The PDK used here is IHP SG13G2 with a modified .lib file: the timing, capacitance and power values were changed, while the .lef, .gds and wire RC files are unchanged. All results below are for the modified .lib, and differ from what the original PDK gives.

<file path="src/rtl/demux_buf_pkg.sv">
// Shared constants and helpers for the demux_buf block.
// Latency: n/a (package only).
// Backpressure: n/a (package only).
package demux_buf_pkg;

  // Default payload width and per-output FIFO depth.
  localparam int DEFAULT_WIDTH = 8;
  localparam int DEFAULT_DEPTH = 4;

  // Discard counter width and its saturation ceiling.
  localparam int              DROP_CNT_W   = 8;
  localparam logic [DROP_CNT_W-1:0] DROP_CNT_MAX = 8'd255;

  // Saturating increment: the counter sticks at DROP_CNT_MAX instead of wrapping.
  function automatic logic [DROP_CNT_W-1:0] sat_inc(input logic [DROP_CNT_W-1:0] v);
    logic [DROP_CNT_W-1:0] r;
    r = v;
    if (v != DROP_CNT_MAX) begin
      r = v + 8'd1;
    end
    return r;
  endfunction

endpackage

</file>
<file path="src/rtl/demux_buf_sync_fifo.sv">
// Show-ahead synchronous FIFO: head entry is presented whenever not empty.
// Latency: a push is visible at head_o/empty_o one cycle after the write edge.
// Backpressure: full_o comes from the registered count only; pushes while full are ignored.
module sync_fifo
  import demux_buf_pkg::*;
#(
  parameter int WIDTH = DEFAULT_WIDTH,
  parameter int DEPTH = DEFAULT_DEPTH
) (
  input  logic             clk,
  input  logic             rst_n,
  input  logic             push_i,
  input  logic [WIDTH-1:0] push_data_i,
  input  logic             pop_i,
  output logic             full_o,
  output logic             empty_o,
  output logic [WIDTH-1:0] head_o
);

  // Pointers are exactly log2(DEPTH) bits so they wrap modulo DEPTH for free;
  // the count needs one extra bit to represent DEPTH itself.
  localparam int AW = $clog2(DEPTH);
  localparam int CW = AW + 1;

  logic [AW-1:0]    wr_ptr_q, wr_ptr_d;
  logic [AW-1:0]    rd_ptr_q, rd_ptr_d;
  logic [CW-1:0]    count_q, count_d;
  logic [WIDTH-1:0] mem_q [DEPTH];

  logic push_ok;
  logic pop_ok;

  // Full/empty are pure functions of the registered count, so a full FIFO
  // cannot accept a push even when its head leaves in the same cycle.
  assign full_o  = (count_q == CW'(DEPTH));
  assign empty_o = (count_q == '0);
  assign push_ok = push_i & ~full_o;
  assign pop_ok  = pop_i & ~empty_o;

  // Head entry is read straight from storage: no bypass from the write port.
  assign head_o = mem_q[rd_ptr_q];

  // Next-state for pointers and occupancy; push+pop together keeps the count.
  always_comb begin
    wr_ptr_d = wr_ptr_q;
    rd_ptr_d = rd_ptr_q;
    count_d  = count_q;
    if (push_ok) begin
      wr_ptr_d = wr_ptr_q + AW'(1);
    end
    if (pop_ok) begin
      rd_ptr_d = rd_ptr_q + AW'(1);
    end
    case ({push_ok, pop_ok})
      2'b10:   count_d = count_q + CW'(1);
      2'b01:   count_d = count_q - CW'(1);
      default: count_d = count_q;
    endcase
  end

  // Control state register; reset empties the FIFO immediately.
  always_ff @(posedge clk or negedge rst_n) begin
    if (!rst_n) begin
      wr_ptr_q <= '0;
      rd_ptr_q <= '0;
      count_q  <= '0;
    end else begin
      wr_ptr_q <= wr_ptr_d;
      rd_ptr_q <= rd_ptr_d;
      count_q  <= count_d;
    end
  end

  // Payload storage; contents are don't-care while empty so it has no reset.
  always_ff @(posedge clk) begin
    if (push_ok) begin
      mem_q[wr_ptr_q] <= push_data_i;
    end
  end

endmodule

</file>
<file path="src/rtl/demux_buf.sv">
// Routes each input beat to one of two buffered outputs (s selects y0/y1), or discards it when e=0.
// Latency: 1 cycle from input transfer to output valid; no combinational bypass.
// Backpressure: i_ready follows the selected FIFO's full flag; discards always accepted.
// Optional feature: define DEMUX_BUF_DROP_CNT_EN to add the saturating drop_cnt output.
module demux_buf
  import demux_buf_pkg::*;
#(
  parameter int WIDTH = DEFAULT_WIDTH,
  parameter int DEPTH = DEFAULT_DEPTH
) (
  input  logic             clk,
  input  logic             rst_n,
  input  logic [WIDTH-1:0] i_data,
  input  logic             i_valid,
  output logic             i_ready,
  input  logic             s,
  input  logic             e,
  output logic [WIDTH-1:0] y0_data,
  output logic             y0_valid,
  input  logic             y0_ready,
  output logic [WIDTH-1:0] y1_data,
  output logic             y1_valid,
  input  logic             y1_ready
`ifdef DEMUX_BUF_DROP_CNT_EN
  ,
  output logic [DROP_CNT_W-1:0] drop_cnt
`endif
);

  logic full0, full1;
  logic empty0, empty1;
  logic sel_full;
  logic accept;
  logic push0, push1;
  logic pop0, pop1;

  // Readiness depends only on the routing controls and registered FIFO state,
  // never on payload; a disabled beat is always swallowed.
  assign sel_full = s ? full1 : full0;
  assign i_ready  = e ? ~sel_full : 1'b1;
  assign accept   = i_valid & i_ready;

  // Only the selected FIFO sees a push, so the two outputs stay independent.
  assign push0 = accept & e & ~s;
  assign push1 = accept & e & s;

  assign y0_valid = ~empty0;
  assign y1_valid = ~empty1;
  assign pop0     = y0_valid & y0_ready;
  assign pop1     = y1_valid & y1_ready;

  sync_fifo #(
    .WIDTH (WIDTH),
    .DEPTH (DEPTH)
  ) u_fifo0 (
    .clk         (clk),
    .rst_n       (rst_n),
    .push_i      (push0),
    .push_data_i (i_data),
    .pop_i       (pop0),
    .full_o      (full0),
    .empty_o     (empty0),
    .head_o      (y0_data)
  );

  sync_fifo #(
    .WIDTH (WIDTH),
    .DEPTH (DEPTH)
  ) u_fifo1 (
    .clk         (clk),
    .rst_n       (rst_n),
    .push_i      (push1),
    .push_data_i (i_data),
    .pop_i       (pop1),
    .full_o      (full1),
    .empty_o     (empty1),
    .head_o      (y1_data)
  );

`ifdef DEMUX_BUF_DROP_CNT_EN
  logic [DROP_CNT_W-1:0] drop_cnt_q, drop_cnt_d;

  // Count every accepted beat that was discarded because routing was disabled.
  always_comb begin
    drop_cnt_d = drop_cnt_q;
    if (accept & ~e) begin
      drop_cnt_d = sat_inc(drop_cnt_q);
    end
  end

  // Discard counter register.
  always_ff @(posedge clk or negedge rst_n) begin
    if (!rst_n) begin
      drop_cnt_q <= '0;
    end else begin
      drop_cnt_q <= drop_cnt_d;
    end
  end

  assign drop_cnt = drop_cnt_q;
`endif

endmodule

</file>
<file path="config.mk">
export PLATFORM = ihp-sg13g2
export DESIGN_NAME = demux_buf
export DESIGN_NICKNAME = d
export VERILOG_FILES = /design/src/rtl/demux_buf_pkg.sv /design/src/rtl/demux_buf_sync_fifo.sv /design/src/rtl/demux_buf.sv
export SDC_FILE = /design/constraint.sdc
export NUM_CORES = 1
export LEC_CHECK = 0
export BUFFER_PORTS_ARGS = -buffer_cell sg13g2_buf_2
export CORE_MARGIN = 20
export CORE_UTILIZATION = 23
export DETAILED_ROUTE_END_ITERATION = 8
export GPL_TIMING_DRIVEN = 0
export LIB_FILES = /design/modified/sg13g2_stdcell_typ_1p20V_25C.lib
export PLACE_DENSITY = 0.44
export RECOVER_POWER = 25
export SYNTH_ARGS = -nofsm -noshare
export SYNTH_HDL_FRONTEND = slang
export SYNTH_SLANG_ARGS = --single-unit
</file>
<file path="constraint.sdc">
create_clock -name clk -period 2.2 [get_ports clk]
set_input_delay 0.22 -clock clk [delete_from_list [all_inputs] [get_ports clk]]
set_output_delay 0.22 -clock clk [all_outputs]
set_load 0.01 [all_outputs]
</file>
<file path="ihp-sg13g2_excerpts/config.mk">
# From ihp-sg13g2/config.mk (excerpt)
# The design's config.mk overrides what is set with ?=.
export DONT_USE_CELLS += \
sg13g2_lgcp_1 \
sg13g2_sighold \
sg13g2_slgcp_1 \
sg13g2_dfrbp_2
export MIN_ROUTING_LAYER    ?= Metal2
export MAX_ROUTING_LAYER    ?= Metal5
</file>
<file path="ihp-sg13g2_excerpts/tech.lef">
# From ihp-sg13g2/lef/sg13g2_tech.lef (excerpt)
LAYER Metal1
  TYPE ROUTING ;
  DIRECTION HORIZONTAL ;
  PITCH 0.42 ;
  WIDTH 0.16 ;
END Metal1
LAYER Metal2
  TYPE ROUTING ;
  DIRECTION VERTICAL ;
  PITCH 0.48 ;
  WIDTH 0.20 ;
END Metal2
LAYER Metal3
  TYPE ROUTING ;
  DIRECTION HORIZONTAL ;
  PITCH 0.42 ;
  WIDTH 0.20 ;
END Metal3
LAYER Metal4
  TYPE ROUTING ;
  DIRECTION VERTICAL ;
  PITCH 0.48 ;
  WIDTH 0.20 ;
END Metal4
LAYER Metal5
  TYPE ROUTING ;
  DIRECTION HORIZONTAL ;
  PITCH 0.42 ;
  WIDTH 0.20 ;
END Metal5
# From ihp-sg13g2/lef/sg13g2_stdcell.lef (excerpt)
SITE CoreSite
  CLASS CORE ;
  SIZE 0.48 BY 3.78 ;
END CoreSite
</file>
<file path="ihp-sg13g2_excerpts/setRC.tcl">
# From ihp-sg13g2/setRC.tcl (excerpt)
# kohm/um and pF/um, for estimates until the routed wires are extracted.
set_layer_rc -layer Metal2 -resistance 2.53519E-03 -capacitance 1.69121E-04
set_layer_rc -layer Metal3 -resistance 1.54329E-03 -capacitance 1.82832E-04
set_layer_rc -layer Metal4 -resistance 6.31424E-04 -capacitance 1.66454E-04
set_layer_rc -layer Metal5 -resistance 6.84051E-04 -capacitance 8.57431E-05
set_wire_rc -signal -resistance 2.07259E-03 -capacitance 1.73072E-04
set_wire_rc -clock -resistance 2.48603E-03 -capacitance 1.44812E-04
</file>
<file path="ihp-sg13g2_excerpts/modified/cells.lib">
/* modified .lib (not the original values) */
/* Excerpt of the modified library that the flow read. Cells: for some kinds of gate, the type with
   the most total area after synthesis of the first run. It also covers part of the worst setup path
   after layout of the first run. Some of that path's arcs have their delay table, with only the
   index points near the path's slews and loads. Further tables are examples, with their first few
   index points only. Everything else is left out. */
/* /design/modified/sg13g2_stdcell_typ_1p20V_25C.lib (modified) */
library (sg13g2_stdcell_typ_1p20V_25C) {
  delay_model : table_lookup;
  capacitive_load_unit (1,pf);
  leakage_power_unit : "1pW";
  time_unit : "1ns";
  voltage_unit : "1V";
  input_threshold_pct_fall : 50;
  input_threshold_pct_rise : 50;
  nom_voltage : 1.2;
  output_threshold_pct_fall : 50;
  output_threshold_pct_rise : 50;
  slew_lower_threshold_pct_fall : 20;
  slew_lower_threshold_pct_rise : 20;
  slew_upper_threshold_pct_fall : 80;
  slew_upper_threshold_pct_rise : 80;
  power_lut_template (POWER_7x7ds1) {
    variable_1 : input_transition_time;
    variable_2 : total_output_net_capacitance;
  }
  lu_table_template (TIMING_DELAY_7x7ds1) {
    variable_1 : input_net_transition;
    variable_2 : total_output_net_capacitance;
  }
  power_lut_template (passive_POWER_7x1ds1) {
    variable_1 : input_transition_time;
  }
  cell (sg13g2_a21oi_1) {
    area : 9.072;
    cell_leakage_power : 57.2385;
    pin (Y) {
      direction : "output";
      function : "!((A1*A2)+B1)";
      timing () {
        related_pin : "A1";
        timing_sense : negative_unate;
        timing_type : combinational;
        cell_rise (TIMING_DELAY_7x7ds1) {
          index_1 ("0.0186, 0.0966");
          index_2 ("0.001, 0.0234");
          values ( \
            "0.0586378, 0.223379", \
            "0.0908097, 0.263952" \
          );
        }
      }
    }
    pin (A1) {
      direction : "input";
      capacitance : 0.00440032;
      rise_capacitance : 0.00435944;
      fall_capacitance : 0.0044412;
    }
    pin (A2) {
      direction : "input";
      capacitance : 0.00445226;
      rise_capacitance : 0.0045199;
      fall_capacitance : 0.00438461;
    }
    pin (B1) {
      direction : "input";
      capacitance : 0.0042023;
      rise_capacitance : 0.00430525;
      fall_capacitance : 0.00409937;
    }
  }
  cell (sg13g2_and4_1) {
    area : 14.5152;
    cell_leakage_power : 104.817;
    pin (X) {
      direction : "output";
      function : "(A*B*C*D)";
      timing () {
        related_pin : "A";
        timing_sense : positive_unate;
        timing_type : combinational;
        cell_rise (TIMING_DELAY_7x7ds1) {
          index_1 ("0.0186, 0.0966");
          index_2 ("0.001, 0.0234");
          values ( \
            "0.127437, 0.220248", \
            "0.161123, 0.254703" \
          );
        }
      }
    }
    pin (A) {
      direction : "input";
      capacitance : 0.0031281;
      rise_capacitance : 0.00311045;
      fall_capacitance : 0.00314574;
    }
    pin (B) {
      direction : "input";
      capacitance : 0.00329444;
      rise_capacitance : 0.00333994;
      fall_capacitance : 0.00324893;
    }
    pin (C) {
      direction : "input";
      capacitance : 0.00328837;
      rise_capacitance : 0.00334616;
      fall_capacitance : 0.00323058;
    }
    pin (D) {
      direction : "input";
      capacitance : 0.00329888;
      rise_capacitance : 0.00336913;
      fall_capacitance : 0.00322861;
    }
  }
  cell (sg13g2_buf_2) {
    area : 9.072;
    pin (X) {
      direction : "output";
      function : "A";
      timing () {
        related_pin : "A";
        timing_sense : positive_unate;
        timing_type : combinational;
        cell_fall (TIMING_DELAY_7x7ds1) {
          index_1 ("0.0186, 0.0966");
          index_2 ("0.001, 0.0468");
          values ( \
            "0.107444, 0.21572", \
            "0.171299, 0.281862" \
          );
        }
      }
    }
    pin (A) {
      direction : "input";
      capacitance : 0.0028288;
      rise_capacitance : 0.00287604;
      fall_capacitance : 0.00278156;
    }
  }
  cell (sg13g2_buf_4) {
    area : 14.5152;
    cell_leakage_power : 330.607;
    pin (X) {
      direction : "output";
      function : "A";
    }
    pin (A) {
      direction : "input";
      capacitance : 0.00399832;
      rise_capacitance : 0.00416794;
      fall_capacitance : 0.00382872;
    }
  }
  cell (sg13g2_dfrbpq_1) {
    area : 48.9888;
    cell_leakage_power : 459.464;
    pin (Q) {
      direction : "output";
      function : "IQ";
    }
    pin (CLK) {
      direction : "input";
      capacitance : 0.0034344;
      rise_capacitance : 0.00368199;
      fall_capacitance : 0.00314555;
      internal_power () {
        rise_power (passive_POWER_7x1ds1) {
          index_1 ("0.0186, 0.0966");
          values ( \
            "0.00773276, 0.00746235" \
          );
        }
      }
    }
    pin (D) {
      direction : "input";
      capacitance : 0.00176033;
      rise_capacitance : 0.00174782;
      fall_capacitance : 0.00177285;
    }
    pin (RESET_B) {
      direction : "input";
      capacitance : 0.00630746;
      rise_capacitance : 0.00631977;
      fall_capacitance : 0.00629719;
    }
    ff (IQ,IQN) {
      clear : "RESET_B'";
      clocked_on : "CLK";
      next_state : "D";
    }
  }
  cell (sg13g2_dfrbpq_2) {
    area : 50.8032;
    pin (Q) {
      direction : "output";
      function : "IQ";
      timing () {
        related_pin : "CLK";
        timing_sense : non_unate;
        timing_type : rising_edge;
        cell_fall (TIMING_DELAY_7x7ds1) {
          index_1 ("0.0186, 0.0966, 0.174");
          index_2 ("0.001, 0.0468");
          values ( \
            "0.301901, 0.414796", \
            "0.369915, 0.48268", \
            "0.415735, 0.528491" \
          );
        }
      }
    }
    pin (CLK) {
      direction : "input";
      capacitance : 0.00344603;
      rise_capacitance : 0.00369405;
      fall_capacitance : 0.00315668;
    }
    pin (D) {
      direction : "input";
      capacitance : 0.00176487;
      rise_capacitance : 0.00175253;
      fall_capacitance : 0.00177722;
    }
    pin (RESET_B) {
      direction : "input";
      capacitance : 0.00636209;
      rise_capacitance : 0.00637494;
      fall_capacitance : 0.00635139;
    }
    ff (IQ,IQN) {
      clear : "RESET_B'";
      clocked_on : "CLK";
      next_state : "D";
    }
  }
  cell (sg13g2_inv_1) {
    area : 5.4432;
    cell_leakage_power : 30.8716;
    pin (Y) {
      direction : "output";
      function : "!(A)";
      timing () {
        related_pin : "A";
        timing_sense : negative_unate;
        timing_type : combinational;
        cell_rise (TIMING_DELAY_7x7ds1) {
          index_1 ("0.0186, 0.0966");
          index_2 ("0.001, 0.0234, 0.039");
          values ( \
            "0.0339318, 0.14008, 0.211426", \
            "0.0657251, 0.210175, 0.284364" \
          );
        }
      }
    }
    pin (A) {
      direction : "input";
      capacitance : 0.00326889;
      rise_capacitance : 0.00332789;
      fall_capacitance : 0.00320991;
    }
  }
  cell (sg13g2_mux2_1) {
    area : 18.144;
    cell_leakage_power : 226.632;
    pin (X) {
      direction : "output";
      function : "(!S*A0)+(S*A1)";
      timing () {
        related_pin : "A0";
        timing_sense : positive_unate;
        timing_type : combinational;
        cell_rise (TIMING_DELAY_7x7ds1) {
          index_1 ("0.0186, 0.0966, 0.174");
          index_2 ("0.001, 0.0234");
          values ( \
            "0.0878716, 0.166418", \
            "0.127371, 0.206288", \
            "0.154251, 0.234161" \
          );
        }
      }
      internal_power () {
        related_pin : "S";
        rise_power (POWER_7x7ds1) {
          index_1 ("0.0186, 0.0966, 0.174");
          index_2 ("0.001, 0.0234");
          values ( \
            "0.00526453, 0.00548527", \
            "0.00521155, 0.0054211", \
            "0.00519345, 0.00536194" \
          );
        }
      }
    }
    pin (A0) {
      direction : "input";
      capacitance : 0.00325324;
      rise_capacitance : 0.00330292;
      fall_capacitance : 0.00320355;
    }
    pin (A1) {
      direction : "input";
      capacitance : 0.00337499;
      rise_capacitance : 0.00342447;
      fall_capacitance : 0.00332551;
    }
    pin (S) {
      direction : "input";
      capacitance : 0.00590886;
      rise_capacitance : 0.00596301;
      fall_capacitance : 0.00585472;
    }
  }
  cell (sg13g2_nand2_1) {
    area : 7.2576;
    pin (Y) {
      direction : "output";
      function : "!(A*B)";
      timing () {
        related_pin : "B";
        timing_sense : negative_unate;
        timing_type : combinational;
        cell_fall (TIMING_DELAY_7x7ds1) {
          index_1 ("0.0186, 0.0966, 0.174, 0.3294");
          index_2 ("0.001, 0.0234");
          values ( \
            "0.0578505, 0.211489", \
            "0.0984958, 0.272349", \
            "0.122052, 0.323992", \
            "0.15235, 0.408517" \
          );
        }
      }
    }
    pin (A) {
      direction : "input";
      capacitance : 0.00300137;
      rise_capacitance : 0.00304475;
      fall_capacitance : 0.00295799;
    }
    pin (B) {
      direction : "input";
      capacitance : 0.00309724;
      rise_capacitance : 0.00321987;
      fall_capacitance : 0.00297461;
    }
  }
  cell (sg13g2_nand2_2) {
    area : 10.8864;
    pin (Y) {
      direction : "output";
      function : "!(A*B)";
      timing () {
        related_pin : "B";
        timing_sense : negative_unate;
        timing_type : combinational;
        cell_fall (TIMING_DELAY_7x7ds1) {
          index_1 ("0.0966, 0.174, 0.3294");
          index_2 ("0.001, 0.0468");
          values ( \
            "0.0946366, 0.280752", \
            "0.116698, 0.33281", \
            "0.144272, 0.418277" \
          );
        }
      }
    }
    pin (A) {
      direction : "input";
      capacitance : 0.00581528;
      rise_capacitance : 0.00591159;
      fall_capacitance : 0.00571899;
    }
    pin (B) {
      direction : "input";
      capacitance : 0.00594166;
      rise_capacitance : 0.0061904;
      fall_capacitance : 0.00569291;
    }
  }
  cell (sg13g2_nand3_1) {
    area : 9.072;
    cell_leakage_power : 52.3109;
    pin (Y) {
      direction : "output";
      function : "!(A*B*C)";
    }
    pin (A) {
      direction : "input";
      capacitance : 0.00299496;
      rise_capacitance : 0.00303237;
      fall_capacitance : 0.00295755;
    }
    pin (B) {
      direction : "input";
      capacitance : 0.00312987;
      rise_capacitance : 0.00323951;
      fall_capacitance : 0.00302023;
    }
    pin (C) {
      direction : "input";
      capacitance : 0.00309834;
      rise_capacitance : 0.00322426;
      fall_capacitance : 0.00297241;
    }
  }
  cell (sg13g2_nor2_2) {
    area : 10.8864;
    pin (Y) {
      direction : "output";
      function : "!(A+B)";
      timing () {
        related_pin : "B";
        timing_sense : negative_unate;
        timing_type : combinational;
        cell_rise (TIMING_DELAY_7x7ds1) {
          index_1 ("0.0966, 0.174");
          index_2 ("0.001, 0.0234");
          values ( \
            "0.0799566, 0.206525", \
            "0.0963263, 0.2505" \
          );
        }
      }
    }
    pin (A) {
      direction : "input";
      capacitance : 0.00847285;
      rise_capacitance : 0.0084061;
      fall_capacitance : 0.0085396;
    }
    pin (B) {
      direction : "input";
      capacitance : 0.00818231;
      rise_capacitance : 0.00839664;
      fall_capacitance : 0.00796796;
    }
  }
  cell (sg13g2_nor3_1) {
    area : 9.072;
    cell_leakage_power : 73.2148;
    pin (Y) {
      direction : "output";
      function : "!(A+B+C)";
    }
    pin (A) {
      direction : "input";
      capacitance : 0.00439603;
      rise_capacitance : 0.00433639;
      fall_capacitance : 0.00445566;
    }
    pin (B) {
      direction : "input";
      capacitance : 0.0044125;
      rise_capacitance : 0.00439847;
      fall_capacitance : 0.00442654;
    }
    pin (C) {
      direction : "input";
      capacitance : 0.00423219;
      rise_capacitance : 0.00434522;
      fall_capacitance : 0.00411916;
    }
  }
  cell (sg13g2_o21ai_1) {
    area : 9.072;
    cell_leakage_power : 83.5824;
    pin (Y) {
      direction : "output";
      function : "!((A1+A2)*B1)";
      timing () {
        related_pin : "A1";
        timing_sense : negative_unate;
        timing_type : combinational;
        cell_rise (TIMING_DELAY_7x7ds1) {
          index_1 ("0.0966, 0.174, 0.3294");
          index_2 ("0.001, 0.0234, 0.039");
          values ( \
            "0.145883, 0.391729, 0.556418", \
            "0.174243, 0.43416, 0.599452", \
            "0.214475, 0.511817, 0.684049" \
          );
        }
      }
    }
    pin (A1) {
      direction : "input";
      capacitance : 0.00445045;
      rise_capacitance : 0.00457272;
      fall_capacitance : 0.00432817;
    }
    pin (A2) {
      direction : "input";
      capacitance : 0.00440959;
      rise_capacitance : 0.00465635;
      fall_capacitance : 0.00416283;
    }
    pin (B1) {
      direction : "input";
      capacitance : 0.00423671;
      rise_capacitance : 0.0043555;
      fall_capacitance : 0.00411792;
    }
  }
  cell (sg13g2_or3_1) {
    area : 12.7008;
    cell_leakage_power : 59.7423;
    pin (X) {
      direction : "output";
      function : "(A+B+C)";
      timing () {
        related_pin : "A";
        timing_sense : positive_unate;
        timing_type : combinational;
        cell_rise (TIMING_DELAY_7x7ds1) {
          index_1 ("0.0186, 0.0966");
          index_2 ("0.001, 0.0234, 0.039");
          values ( \
            "0.0832778, 0.170534, 0.22692", \
            "0.13602, 0.223785, 0.28012" \
          );
        }
      }
    }
    pin (A) {
      direction : "input";
      capacitance : 0.00277583;
      rise_capacitance : 0.00278715;
      fall_capacitance : 0.00276452;
    }
    pin (B) {
      direction : "input";
      capacitance : 0.00270456;
      rise_capacitance : 0.00274389;
      fall_capacitance : 0.00266524;
    }
    pin (C) {
      direction : "input";
      capacitance : 0.0025713;
      rise_capacitance : 0.00267435;
      fall_capacitance : 0.00246825;
    }
  }
  cell (sg13g2_tiehi) {
    area : 7.2576;
    cell_leakage_power : 46.4529;
    pin (L_HI) {
      direction : "output";
      function : "1";
    }
  }
  cell (sg13g2_xnor2_1) {
    area : 14.5152;
    cell_leakage_power : 188.924;
    pin (Y) {
      direction : "output";
      function : "!(A^B)";
      timing () {
        related_pin : "A";
        timing_sense : non_unate;
        timing_type : combinational;
        cell_rise (TIMING_DELAY_7x7ds1) {
          index_1 ("0.0186, 0.0966, 0.174");
          index_2 ("0.001, 0.0234, 0.039");
          values ( \
            "0.0859458, 0.294536, 0.436628", \
            "0.129462, 0.345361, 0.488029", \
            "0.156495, 0.38926, 0.53316" \
          );
        }
      }
      internal_power () {
        related_pin : "B";
        rise_power (POWER_7x7ds1) {
          index_1 ("0.0186, 0.0966, 0.174");
          index_2 ("0.001, 0.0234");
          values ( \
            "0.00588645, 0.00586198", \
            "0.00563693, 0.00575359", \
            "0.00564106, 0.0057639" \
          );
        }
      }
    }
    pin (A) {
      direction : "input";
      capacitance : 0.00618397;
      rise_capacitance : 0.00622048;
      fall_capacitance : 0.00614746;
    }
    pin (B) {
      direction : "input";
      capacitance : 0.00559714;
      rise_capacitance : 0.00562057;
      fall_capacitance : 0.00557371;
    }
  }
}
</file>
(results with the modified .lib)
=== Cells and area after synthesis of the first run, for the excerpt's cell types ===
{| class="wikitable"
|+ Cells by type
! cell type !! number !! area (um^2)
|-
| dfrbpq_1 || 78 || 3,821.1
|-
| mux2_1 || 66 || 1,197.5
|-
| xnor2_1 || 8 || 116.1
|-
| buf_4 || 5 || 72.6
|-
| nand3_1 || 8 || 72.6
|-
| a21oi_1 || 7 || 63.5
|-
| nand2_1 || 6 || 43.5
|-
| or3_1 || 3 || 38.1
|-
| nor3_1 || 4 || 36.3
|-
| and4_1 || 2 || 29.0
|-
| buf_2 || 3 || 27.2
|-
| inv_1 || 4 || 21.8
|-
| o21ai_1 || 2 || 18.1
|-
| tiehi || 1 || 7.3
|-
| types not in the excerpt (12) || 42 || 887.2
|-
| total || 239 || 6,452.0
|}

=== Cell delays on the worst setup path of the routed design of the first run ===
Extracted parasitics: loads include the wires, and delays are computed at the effective capacitance, not at the whole load.

* Path kind: register to output
* Clock arrival at the launching flip-flop: 0.5862 ns

{| class="wikitable"
|+ Arcs
! cell type !! arc !! edge in and out !! wire delay to the input (ns) !! input slew (ns) !! fanout !! load capacitance (pF) !! arc delay (ns)
|-
| dfrbpq_2 || CLK -> Q || rise -> fall || 0.0000 || 0.0614 || 5 || 0.0275 || 0.4043
|-
| nor2_2 || B -> Y || fall -> rise || 0.0004 || 0.0988 || 3 || 0.0219 || 0.1991
|-
| nand2_2 || B -> Y || rise -> fall || 0.0001 || 0.1778 || 1 || 0.0071 || 0.1462
|-
| o21ai_1 || A1 -> Y || fall -> rise || 0.0001 || 0.1286 || 1 || 0.0049 || 0.2015
|-
| nand2_1 || B -> Y || rise -> fall || 0.0000 || 0.1398 || 1 || 0.0038 || 0.1353
|-
| buf_2 || A -> X || fall -> fall || 0.0000 || 0.0772 || 1 || 0.0132 || 0.1848
|}

* Arrival time: 1.8581 ns
* Data required time: 1.9800 ns
* Slack: 0.1219 ns

(results with the modified .lib)
==> metrics.cfg, run 1 <==
[yosys]
netlist_instances = 239
ys_top_cells_by_area = dfrbpq_1, mux2_1, mux4_1, xnor2_1, buf_4
yosysWarnings = 1
synth_cell_types = 26
syn_area_um2 = 6452
avgSynthCellArea_um2 = 27.00
yosysTopAreaCell = dfrbpq_1
yosysSeqAreaShare_pct = 59.22
post-synth-top-count-cell = dfrbpq_1
post-synth-top-area-fraction_pct = 59.22
synth_flop_cell = dfrbpq_1
synth_seq_cells = 78
yosys-top-cells-count = dfrbpq_1, mux2_1, mux4_1, nand3_1, xnor2_1

[route]
via_count = 2082
routed_wl_um = 11350
drt_first_pass_iters = 4
drt_iter0_drc = 40
via_per_inst = 5.658
ant_nets = 0
wl_per_cell_um = 30.84
remaining_drc_errors = 0

[power_and_ir_drop]
p_clk_share_pct = 29.8
p_leak_nw = 1005
p_sw_share_pct = 28.00
total_power_w = 0.005107
power_density_nw_per_um2 = 619.3
irDropWorstVdd_v = 0.003853
comb_power_share_pct = 25.8
internal_power_w = 0.003676
power_switching_w = 0.001430
seqPwrFrac_pct = 44.4

[worst_setup_path]
crit_fanout = 5
cp-start-kind = register
reg2regPathDepth = 6
path_buf_inv = 1
crit_arrival_ns = 1.86
critPathCapture = i_ready
cpPeakStageDelay_ns = 0.40
path_depth = 5
crit_chain = nor2_2 > nand2_2 > o21ai_1 > nand2_1 > buf_2
cp-end-kind = primary output
worst_path_max_delay_cell = dfrbpq_2
critPathTopFamily = simple AND/OR/NAND/NOR gates
rr_endpoint = u_fifo1.mem_q[1][6]$_DFFE_PP_
cp.required_ns = 1.98
r2r-start = u_fifo1.count_q[1]$_DFFE_PN0P_
crit_start = u_fifo0.count_q[0]$_DFFE_PN0P_
rrSetupSlack_ns = 0.20
crit_type = reg -> out

[clocking]
cts_htree_levels = 4
tritoncts = done
root_buffer = buf_8
cts.path.max_buffers = 2
cts_hold_buf = 0
clk-insertion-delay-late_ns = 0.59
clock_sinks = 78
path_clk_slew_ns = 0.06
numCtsBuffers = 17

[place]
hpwl_um = 8157
port_buffers = 33
globalplace.congestion = 0.4931
dp_slack_ns = -0.3413
placedInstanceArea_um2 = 7267

[grt]
metal4_usage_pct = 0
top_usage_layer = Metal2
grt_pass1_wl_um = 17150
grt_util_metal2_pct = 8.226
grt_start_max_net_pins = 17
use_metal3_pct = 7.014
grt_pass1_vias = 2350
grt_overflow_total = 0
grt_usage_pct = 3.787
antenna_found_initial = 0

[timing]
finalSetupTns_ns = 0
final_hold_viol_count = 0
drv_slew = 0
setup_violations = 0
drv_fanout = 1
fin_skew_ns = 0.005029
fin_ws_ns = 0.1219
rsz0062_at_grt = yes
min_period_ns = 2.078
fmax_mhz = 481.2
tightest_slew_ns = 0.7728
relSlewSlack_pct = 69.18
hold_ws_ns = 0.04127
period_share_pct = 94.46

[floorplan]
core_um2 = 27150
rows = 43
pin_count = 34
start_util_pct = 23.76
taps = 0
die_h_um = 207.5
die_w_um = 207.5
die-area_um2 = 43050

[final_layout]
fin_area_um2 = 8246
nets = 383
areaGrowthSynthToFinish_pct = 27.81
multi_input_area_um2 = 2484
final-seq-area_um2 = 3828
n_antenna_cell = 0
fill_cells = 1738
drive_gt1_share_pct = 20.65

[hold_path]
min-delay-path-class = in -> reg

[outcome]
violations = max-fanout violations
status = complete, but fails checks

[job]
drv_cap = 0

-- through the flow --
stage          util (%)  std cells
2_1_floorplan         -        302
3_3_place_gp      26.55        335
3_5_place_dp      26.76        343
4_1_cts           30.13        362
5_1_grt           30.37        368
6_report          30.37        368
-- per-layer routing --
metal   up-vias  part of all wire [%]  wire length (um)
Metal3       10                    50              5677
Metal4        0                  0.25                28
Metal5        -                     0                 0
Metal2      918                    50              5643
Metal1     1154                     -                 -
-- cells in the final DEF, fill, tap and decap left out, types with 3 or more instances in the layout --
master and n:
a21o_1 3, a21oi_1 7, buf_1 11, buf_16 18, buf_2 36, buf_4 5
buf_8 6, dfrbpq_1 74, dfrbpq_2 4, inv_1 6, mux2_1 66, mux4_1 16
nand2_1 5, nand3_1 8, nand3b_1 3, nor3_1 4, or3_1 3, tiehi 64
xnor2_1 8
-- area by class of cell --
cell class	instances	share of cell area, %
Buffer	8	1.562
Inverter	4	0.2640
Clock buffer	17	9.087
Timing Repair Buffer	51	6.777
Sequential cell	78	46.42
Tie cell	64	5.633
Clock inverter	2	0.1320
Multi-Input combinational cell	144	30.12
-- worst register-to-register path: stages, from the launching register on --
cell and delay (ns):
dfrbpq_1 0.43, nor2_2 0.15, a21oi_2 0.21, and3_1 0.20
buf_2 0.18, buf_2 0.37, mux2_1 0.26
-- kinds of logic (layout without fill, tap and decap cells) --
family	Yosys count	after routing	share of synthesized area, %
AOI/OAI and AO/OA	15	15	2.474
muxes	82	82	28.01
and+or+nand+nor	39	39	6.046
xor gates and xnor gates	8	8	1.800
buffers and inverters	16	82	2.334
other	1	64	0.1125
DFF	78	78	59.22
-- registers in the layout, summed over array words and instances (netlist names) --
signal and flops:
u_fifo1.wr_ptr_q 2, u_fifo0.rd_ptr_q 2, u_fifo1.rd_ptr_q 2, u_fifo1.mem_q 32, u_fifo0.mem_q 32, u_fifo0.wr_ptr_q 2, u_fifo1.count_q 3, u_fifo0.count_q 3
-- what timing repair did --
| item | CTS | global route |
|---|---|---|
| setup buffers | 1 | 9 |
| setup endpoints to repair | 47 | 14 |
| resized for setup | 23 | 5 |
| pin swaps | 2 | 3 |
-- how the worst min path moves through the flow --
stage	from	endpoint	slack, ns	cells after the start
after global routing	i_data[0]	u_fifo1.mem_q[3][0]$_DFFE_PP_	0.02	2
after global placement	u_fifo0.mem_q[0][0]$_DFFE_PP_	u_fifo0.mem_q[0][0]$_DFFE_PP_	0.51	1
after floorplan	rst_n	u_fifo0.count_q[0]$_DFFE_PN0P_	0.40	0
after detailed placement	u_fifo1.mem_q[0][4]$_DFFE_PP_	u_fifo1.mem_q[0][4]$_DFFE_PP_	0.51	1
final	i_data[0]	u_fifo1.mem_q[3][0]$_DFFE_PP_	0.04	2
after CTS	i_data[5]	u_fifo0.mem_q[2][5]$_DFFE_PP_	0.02	2
-- power by group through the flow --
stage	Clock (W)	Sequential [W]	Combinational, W
3_5_place_dp	0	0.00228	0.00125
3_3_place_gp	0	0.00226	0.00120
6_report	0.00152	0.00227	0.00132
5_1_grt	0.00160	0.00233	0.00148
4_1_cts	0.00154	0.00226	0.00134
2_1_floorplan	0	0.00219	0.000790
Note: power is estimated with default switching activity, not from simulation.
==> inputs of run 2 (changes only) <==
--- a/config.mk
+++ b/config.mk
@@ -5,6 +5,7 @@
 export SDC_FILE = /design/constraint.sdc
 export NUM_CORES = 1
 export LEC_CHECK = 0
+export ABC_AREA = 1
 export BUFFER_PORTS_ARGS = -buffer_cell sg13g2_buf_2
 export CORE_MARGIN = 20
 export CORE_UTILIZATION = 23
(results with the modified .lib)
==> run 2 against run 1 <==
Net effect:
- the flow finishes with violations (max-fanout violations, negative setup slack)
- critical path depth increased by 2
- clock power about the same
- critical path type unchanged
- highest routed layer unchanged
- via count rose by 50%
==> metrics.cfg, run 2 <==
[outcome]
violations = max-fanout violations, negative setup slack
status = complete, but fails checks

[timing]
rsz0062_at_grt = yes
final_hold_viol_count = 0  ; unchanged
tightest_slew_ns = 0.5115  ; -0.2613 ns
drv_fanout = 1  ; unchanged
min_period_ns = 2.212  ; +0.1342 ns
relSlewSlack_pct = 79.60  ; +10 points
fmax_mhz = 452.0  ; -6.1%
drv_slew = 0  ; unchanged
hold_ws_ns = 0.04061  ; -0.0006524 ns
finalSetupTns_ns = -0.06038  ; -0.06038 ns
setup_violations = 6  ; +6
fin_skew_ns = 0.01848  ; +0.01345 ns
period_share_pct = 100.6  ; +6.1 points
fin_ws_ns = -0.01233  ; -0.1342 ns

[final_layout]
final_common_cell = nand2_1
final_cell_count_no_fill = 571  ; +55%
layout_common_cells = nand2_1, dfrbpq_1, o21ai_1
drive_gt1_share_pct = 29.25  ; +8.6 points
n_antenna_cell = 0  ; unchanged
fin_area_um2 = 9758  ; +18%
nets = 586  ; +53%
areaGrowthSynthToFinish_pct = 47.46
reg.largest.list = u_fifo0.mem_q x32, u_fifo1.mem_q x32

[power_and_ir_drop]
power_density_nw_per_um2 = 594.1  ; -4.1%
irDropWorstVdd_v = 0.005495  ; +43%
p_clk_share_pct = 26.3  ; -3.5 points
p_leak_nw = 990.8  ; -1.4%
total_power_w = 0.005797  ; +14%
p_sw_share_pct = 33.56  ; +5.6 points
comb_power_share_pct = 35.1  ; +9.3 points
internal_power_w = 0.003851  ; +4.8%
power_switching_w = 0.001945  ; +36%
seqPwrFrac_pct = 38.6  ; -5.8 points

[clocking]
path_clk_slew_ns = 0.06  ; about the same
root_buffer = buf_8
clock_sinks = 78  ; unchanged
cts.path.max_buffers = 2  ; unchanged
clk-insertion-delay-late_ns = 0.60  ; about the same
tritoncts = done
cts_hold_buf = 0  ; unchanged
numCtsBuffers = 17  ; unchanged
cts_htree_levels = 4  ; unchanged

[route]
via_count = 3114  ; +50%
remaining_drc_errors = 0  ; unchanged
drt_iter0_drc = 91  ; +130%
ant_nets = 0  ; unchanged
via_per_inst = 5.454  ; -3.6%
drt_first_pass_iters = 4  ; unchanged
routed_wl_um = 14980  ; +32%
wl_per_cell_um = 26.23  ; -15%

[worst_setup_path]
reg2regPathDepth = 9  ; +3
cp.required_ns = 1.98  ; about the same
crit_fanout = 8  ; +3
crit_type = reg -> out
cp-end-kind = primary output
crit_arrival_ns = 1.99  ; +0.13 ns
cp-start-kind = register
rrSetupSlack_ns = 0.05  ; -0.15 ns

[place]
dp_cells = 514  ; +50%
port_buffers = 33  ; unchanged
hpwl_um = 10360  ; +27%
placedInstanceArea_um2 = 7519  ; +3.5%
globalplace.congestion = 0.5039  ; +2.2%

[yosys]
yosysWarnings = 1  ; unchanged
yosys-top-cells-count = nand2_1, dfrbpq_1, o21ai_1, a21oi_1, inv_1
avgSynthCellArea_um2 = 16.63  ; -38%
ys_top_cells_by_area = dfrbpq_1, nand2_1, o21ai_1, a21oi_1, a22oi_1
synth_flop_cell = dfrbpq_1
yosysSeqAreaShare_pct = 57.75  ; -1.5 points
post-synth-top-area-fraction_pct = 57.75  ; -1.5 points
netlist_instances = 398  ; +67%
synth_cell_types = 22  ; -15%
synth_seq_cells = 78  ; unchanged
yosysTopAreaCell = dfrbpq_1
post-synth-top-count-cell = nand2_1
syn_area_um2 = 6617  ; +2.6%

[floorplan]
pin_count = 34  ; unchanged
die_w_um = 209.6  ; +1.0%
die_h_um = 209.6  ; +1.0%
start_util_pct = 23.48  ; -0.28 points
die-area_um2 = 43940  ; +2.1%
taps = 0  ; unchanged
core_um2 = 28180  ; +3.8%
rows = 44  ; +2.3%

[grt]
grt_usage_pct = 4.560  ; +0.77 points
grt_start_max_net_pins = 17  ; unchanged
antenna_found_initial = 0  ; unchanged
grt_pass1_wl_um = 22050  ; +29%
grt_pass1_vias = 3227  ; +37%
grt_overflow_total = 0  ; unchanged

[job]
drv_cap = 0  ; unchanged

[hold_path]
min_path_cells = 3  ; +1
min-delay-path-class = in -> reg

[run 2: cell count changes in the layout (fill, tap and decap cells not counted), moves of 15 or more]
cell / before / now
a22oi_1: 1 / 16
a21oi_1: 7 / 23
o21ai_1: 2 / 67
nand2_1: 5 / 81
buf_1: 11 / 27
buf_16: 18 / 36
mux2_1: 66 / 2
nand2_2: 1 / 34
inv_1: 6 / 22
mux4_1: 16 / 0
[run 2: cells by family (layout without fill, tap and decap cells)]
logic type	after synthesis	in the layout	synth area share, %
other cells	1	64	0.1097
simple gates	144	144	17.14
flops	78	78	57.75
mux	2	2	0.5484
compound gates	117	117	16.47
buf+inv	47	157	6.005
xor+xnor	9	9	1.974
[run 2: final cells by class]
type | instances | area, um2
clock buffer | 17 | 749.3
multi-input combinational | 272 | 2547
buffer | 16 | 533.4
timing repair buffer | 97 | 1430
sequential | 78 | 3836
tie | 64 | 464.5
inverter | 25 | 186.9
fill | 1825 | 18420
clock inverter | 2 | 10.89
[run 2: metal layers]
metal   wire length [um]  share of wire, %  GRT usage, %
Metal3              6726                45         7.490
Metal5                 0                 0             0
Metal2              8143                54         11.13
Metal4               109              0.73             0
[run 2: stage by stage]
step / utilization [%] / setup WS [ns]
after CTS: 32.96 / -0.04920
after global routing: 34.63 / -0.2041
after floorplan: - / 0.2635
final: 34.63 / -0.01233
after global placement: 26.17 / -0.5205
after detailed placement: 26.68 / -0.8165
[run 2: worst paths after layout]
path / startpoint / end
hold / removal: y1_ready / u_fifo1.rd_ptr_q[0]$_DFFE_PN0P_
setup reg to reg: u_fifo0.count_q[2]$_DFFE_PN0P_ / u_fifo1.mem_q[3][6]$_DFFE_PP_
setup / recovery: u_fifo1.rd_ptr_q[0]$_DFFE_PN0P_ / y1_data[7]
max in group asynchronous: rst_n / u_fifo0.rd_ptr_q[0]$_DFFE_PN0P_
hold reg to reg: u_fifo1.mem_q[0][6]$_DFFE_PP_ / u_fifo1.mem_q[0][6]$_DFFE_PP_
min in group asynchronous: rst_n / u_fifo1.wr_ptr_q[0]$_DFFE_PN0P_
[run 2: critical path: stages, from the launching register on]
cell,delay (ns)
dfrbpq_2,0.38
buf_8,0.21
inv_16,0.07
buf_16,0.14
buf_16,0.14
nand2_1,0.09
a22oi_1,0.14
buf_2,0.21
[run 2: repair_timing]
action	4_1_cts	5_1_grt
gates resized for setup	124	50
pin swaps	19	14
endpoints found under the setup margin	69	84
setup buffers	33	12
[run 2: power by group through the flow]
stage / Sequential, W / Combinational, W / Clock [W]
floorplan: 0.00213 / 0.000880 / 0
global placement: 0.00217 / 0.00135 / 0
detailed placement: 0.00218 / 0.00142 / 0
CTS: 0.00221 / 0.00198 / 0.00155
global route: 0.00228 / 0.00224 / 0.00161
finish: 0.00224 / 0.00204 / 0.00152
==> inputs of run 3 (changes only) <==
--- a/config.mk
+++ b/config.mk
@@ -12,7 +12,6 @@
 export DETAILED_ROUTE_END_ITERATION = 8
 export GPL_TIMING_DRIVEN = 0
 export LIB_FILES = /design/modified/sg13g2_stdcell_typ_1p20V_25C.lib
-export PLACE_DENSITY = 0.44
 export RECOVER_POWER = 25
 export SYNTH_ARGS = -nofsm -noshare
 export SYNTH_HDL_FRONTEND = slang
(results with the modified .lib)
==> run 3 against run 2 <==
Net effect:
- the flow still finishes with violations (max-fanout violations, negative setup slack)
- via count up 1.2%
- largest cell class unchanged
- clock power about the same
- clock skew fell by 0.014 ns
- worst setup slack better by 0.0022 ns
- hold slack improved by 0.12 ns
- total power is 0.35% lower
- global-route usage decreased by 0.15 points
- flip-flop and latch count unchanged
- combinational power is essentially flat
- critical path type is now reg -> reg
- cell area down 3.1%
- critical path depth up 3
==> metrics.cfg, run 3 (synthesis results as in run 2) <==
[outcome]
status = complete, but fails checks
violations = max-fanout violations, negative setup slack

[timing]
hold_ws_ns = 0.1610  ; +0.1204 ns
fmax_mhz = 452.5  ; about the same
finalSetupTns_ns = -0.02291  ; +0.03747 ns
tightest_slew_ns = 0.4973  ; -0.01413 ns
min_period_ns = 2.210  ; -0.002180 ns
relSlewSlack_pct = 80.17  ; +0.56 points
drv_fanout = 1  ; unchanged
rsz0062_at_grt = yes
final_hold_viol_count = 0  ; unchanged
fin_ws_ns = -0.01015  ; +0.002180 ns
period_share_pct = 100.5  ; about the same
setup_violations = 3  ; -3
fin_skew_ns = 0.004602  ; -0.01388 ns
drv_slew = 0  ; unchanged

[clocking]
cts_hold_buf = 0  ; unchanged
path_clk_slew_ns = 0.06  ; about the same
cts.path.max_buffers = 2  ; unchanged
root_buffer = buf_8
clock_sinks = 78  ; unchanged
clk-insertion-delay-late_ns = 0.59  ; about the same
tritoncts = done
numCtsBuffers = 17  ; unchanged
cts_htree_levels = 4  ; unchanged

[route]
drt_first_pass_iters = 4  ; unchanged
drt_iter0_drc = 140  ; +54%
wl_per_cell_um = 25.08  ; -4.4%
routed_wl_um = 14270  ; -4.8%
wl_metal4_um = 126  ; +16%
via_count = 3151  ; +1.2%
metal2_length_um = 7772  ; -4.6%
wl_metal3_um = 6367  ; -5.3%
ant_nets = 0  ; unchanged
via_per_inst = 5.538  ; +1.5%
remaining_drc_errors = 0  ; unchanged

[place]
placedInstanceArea_um2 = 7519  ; unchanged
port_buffers = 33  ; unchanged
dp_slack_ns = -0.5680  ; +0.2485 ns
hpwl_um = 9720  ; -6.2%
dp_cells = 514  ; unchanged
globalplace.congestion = 0.5140  ; +2.0%

[worst_setup_path]
reg2regPathDepth = 10  ; +1
cp-end-kind = register
critPathTopFamily = simple AND/OR/NAND/NOR gates
cp_common_cell = nand2_1
path_buf_inv = 3  ; -2
cp-start-kind = register
rrSetupSlack_ns = -0.01  ; -0.06 ns
crit_type = reg -> reg
crit_fanout = 7  ; -1
cp.required_ns = 2.53  ; +0.55 ns
crit_chain = inv_4 > nor2_2 > nand2_1 > and3_1 > and2_2 > nand3_1 > buf_8 > buf_2 > nand2_1 > o21ai_1
crit_arrival_ns = 2.54  ; +0.55 ns
cpPeakStageDelay_ns = 0.37  ; about the same
path_depth = 10  ; +3
worst_path_max_delay_cell = dfrbpq_2

[grt]
grt_usage_pct = 4.406  ; -0.15 points
grt_start_max_net_pins = 17  ; unchanged
grt_overflow_total = 0  ; unchanged
grt_pass1_wl_um = 21900  ; -0.72%
antenna_found_initial = 0  ; unchanged
grt_pass1_vias = 3329  ; +3.2%

[final_layout]
final_cell_count_no_fill = 569  ; -0.35%
layout_common_cells = nand2_1, dfrbpq_1, o21ai_1
areaGrowthSynthToFinish_pct = 42.88
final_common_cell = nand2_1
n_antenna_cell = 0  ; unchanged
reg.largest.list = u_fifo0.mem_q x32, u_fifo1.mem_q x32
nets = 584  ; -0.34%
fin_area_um2 = 9455  ; -3.1%
drive_gt1_share_pct = 28.82  ; -0.42 points

[hold_path]
min_path_cells = 3  ; unchanged
min-delay-path-class = in -> reg

[floorplan]
core_um2 = 28180  ; unchanged
pin_count = 34  ; unchanged
die-area_um2 = 43940  ; unchanged
rows = 44  ; unchanged
start_util_pct = 23.48  ; unchanged
die_h_um = 209.6  ; unchanged
die_w_um = 209.6  ; unchanged
taps = 0  ; unchanged

[power_and_ir_drop]
irDropWorstVdd_v = 0.003472  ; -37%
power_density_nw_per_um2 = 611.0  ; +2.8%
p_leak_nw = 1003  ; +1.2%

[job]
drv_cap = 0  ; unchanged

run 3: changes by cell type in the layout (fill, tap and decap cells not counted), moves of 2 or more:
cell / delta
a21oi_1: -7
a21oi_2: +7
buf_1: +4
buf_16: -8
buf_2: +2
nand2_1: +4
nand2_2: -4
run 3: metal layers:
layer   GRT usage, %  part of all wire [%]
Metal3         7.103                    45
Metal4             0                  0.88
Metal2         10.93                    54
Metal5             0                 0.014
run 3: cell type report:
type,instances,area (um2)
Clock buffer,17,749.3
Clock inverter,2,10.89
Sequential cell,78,3837
Inverter,25,174.2
Fill cell,1808,18730
Timing Repair Buffer,95,1241
Multi-Input combinational cell,272,2571
Buffer,16,406.4
Tie cell,64,464.5
run 3: worst register-to-register path: stages (launching register included):
cell and delay [ns]:
dfrbpq_2 0.37, inv_4 0.06, nor2_2 0.05, nand2_1 0.11
and3_1 0.24, and2_2 0.20, nand3_1 0.21, buf_8 0.25
buf_2 0.23, nand2_1 0.14, o21ai_1 0.10
run 3: per-stage QoR:
stage | utilization [%] | total power, W
floorplan | - | 0.003010
finish | 33.55 | 0.005777
global route | 33.55 | 0.006105
detailed placement | 26.68 | 0.003588
CTS | 32.41 | 0.005664
global placement | 26.17 | 0.003506
run 3: path summary, 6_finish.rpt:
check	to	start
max in group asynchronous	u_fifo1.count_q[0]$_DFFE_PN0P_	rst_n
worst max register to register	u_fifo1.mem_q[1][5]$_DFFE_PP_	u_fifo0.count_q[2]$_DFFE_PN0P_
worst min-delay path	u_fifo0.rd_ptr_q[0]$_DFFE_PN0P_	y0_ready
worst min register to register	u_fifo0.wr_ptr_q[0]$_DFFE_PN0P_	u_fifo0.wr_ptr_q[0]$_DFFE_PN0P_
min in group asynchronous	u_fifo1.rd_ptr_q[0]$_DFFE_PN0P_	rst_n
worst max-delay path	u_fifo1.mem_q[1][5]$_DFFE_PP_	u_fifo0.count_q[2]$_DFFE_PN0P_
run 3: where the power goes:
| part | total [W] | internal, W | switching (W) |
|---|---|---|---|
| clock network | 0.00153 | 0.00101 | 0.000520 |
| registers | 0.00224 | 0.00195 | 0.000288 |
| logic | 0.00201 | 0.000859 | 0.00116 |
| total | 0.00578 | 0.00381 | 0.00196 |
run 3: timing repair:
action                                  4_1_cts  5_1_grt
endpoints found under the setup margin       69       77
pin swaps                                    19       15
setup buffers                                31       12
cloned                                        0        0
gates resized for setup                     111       44
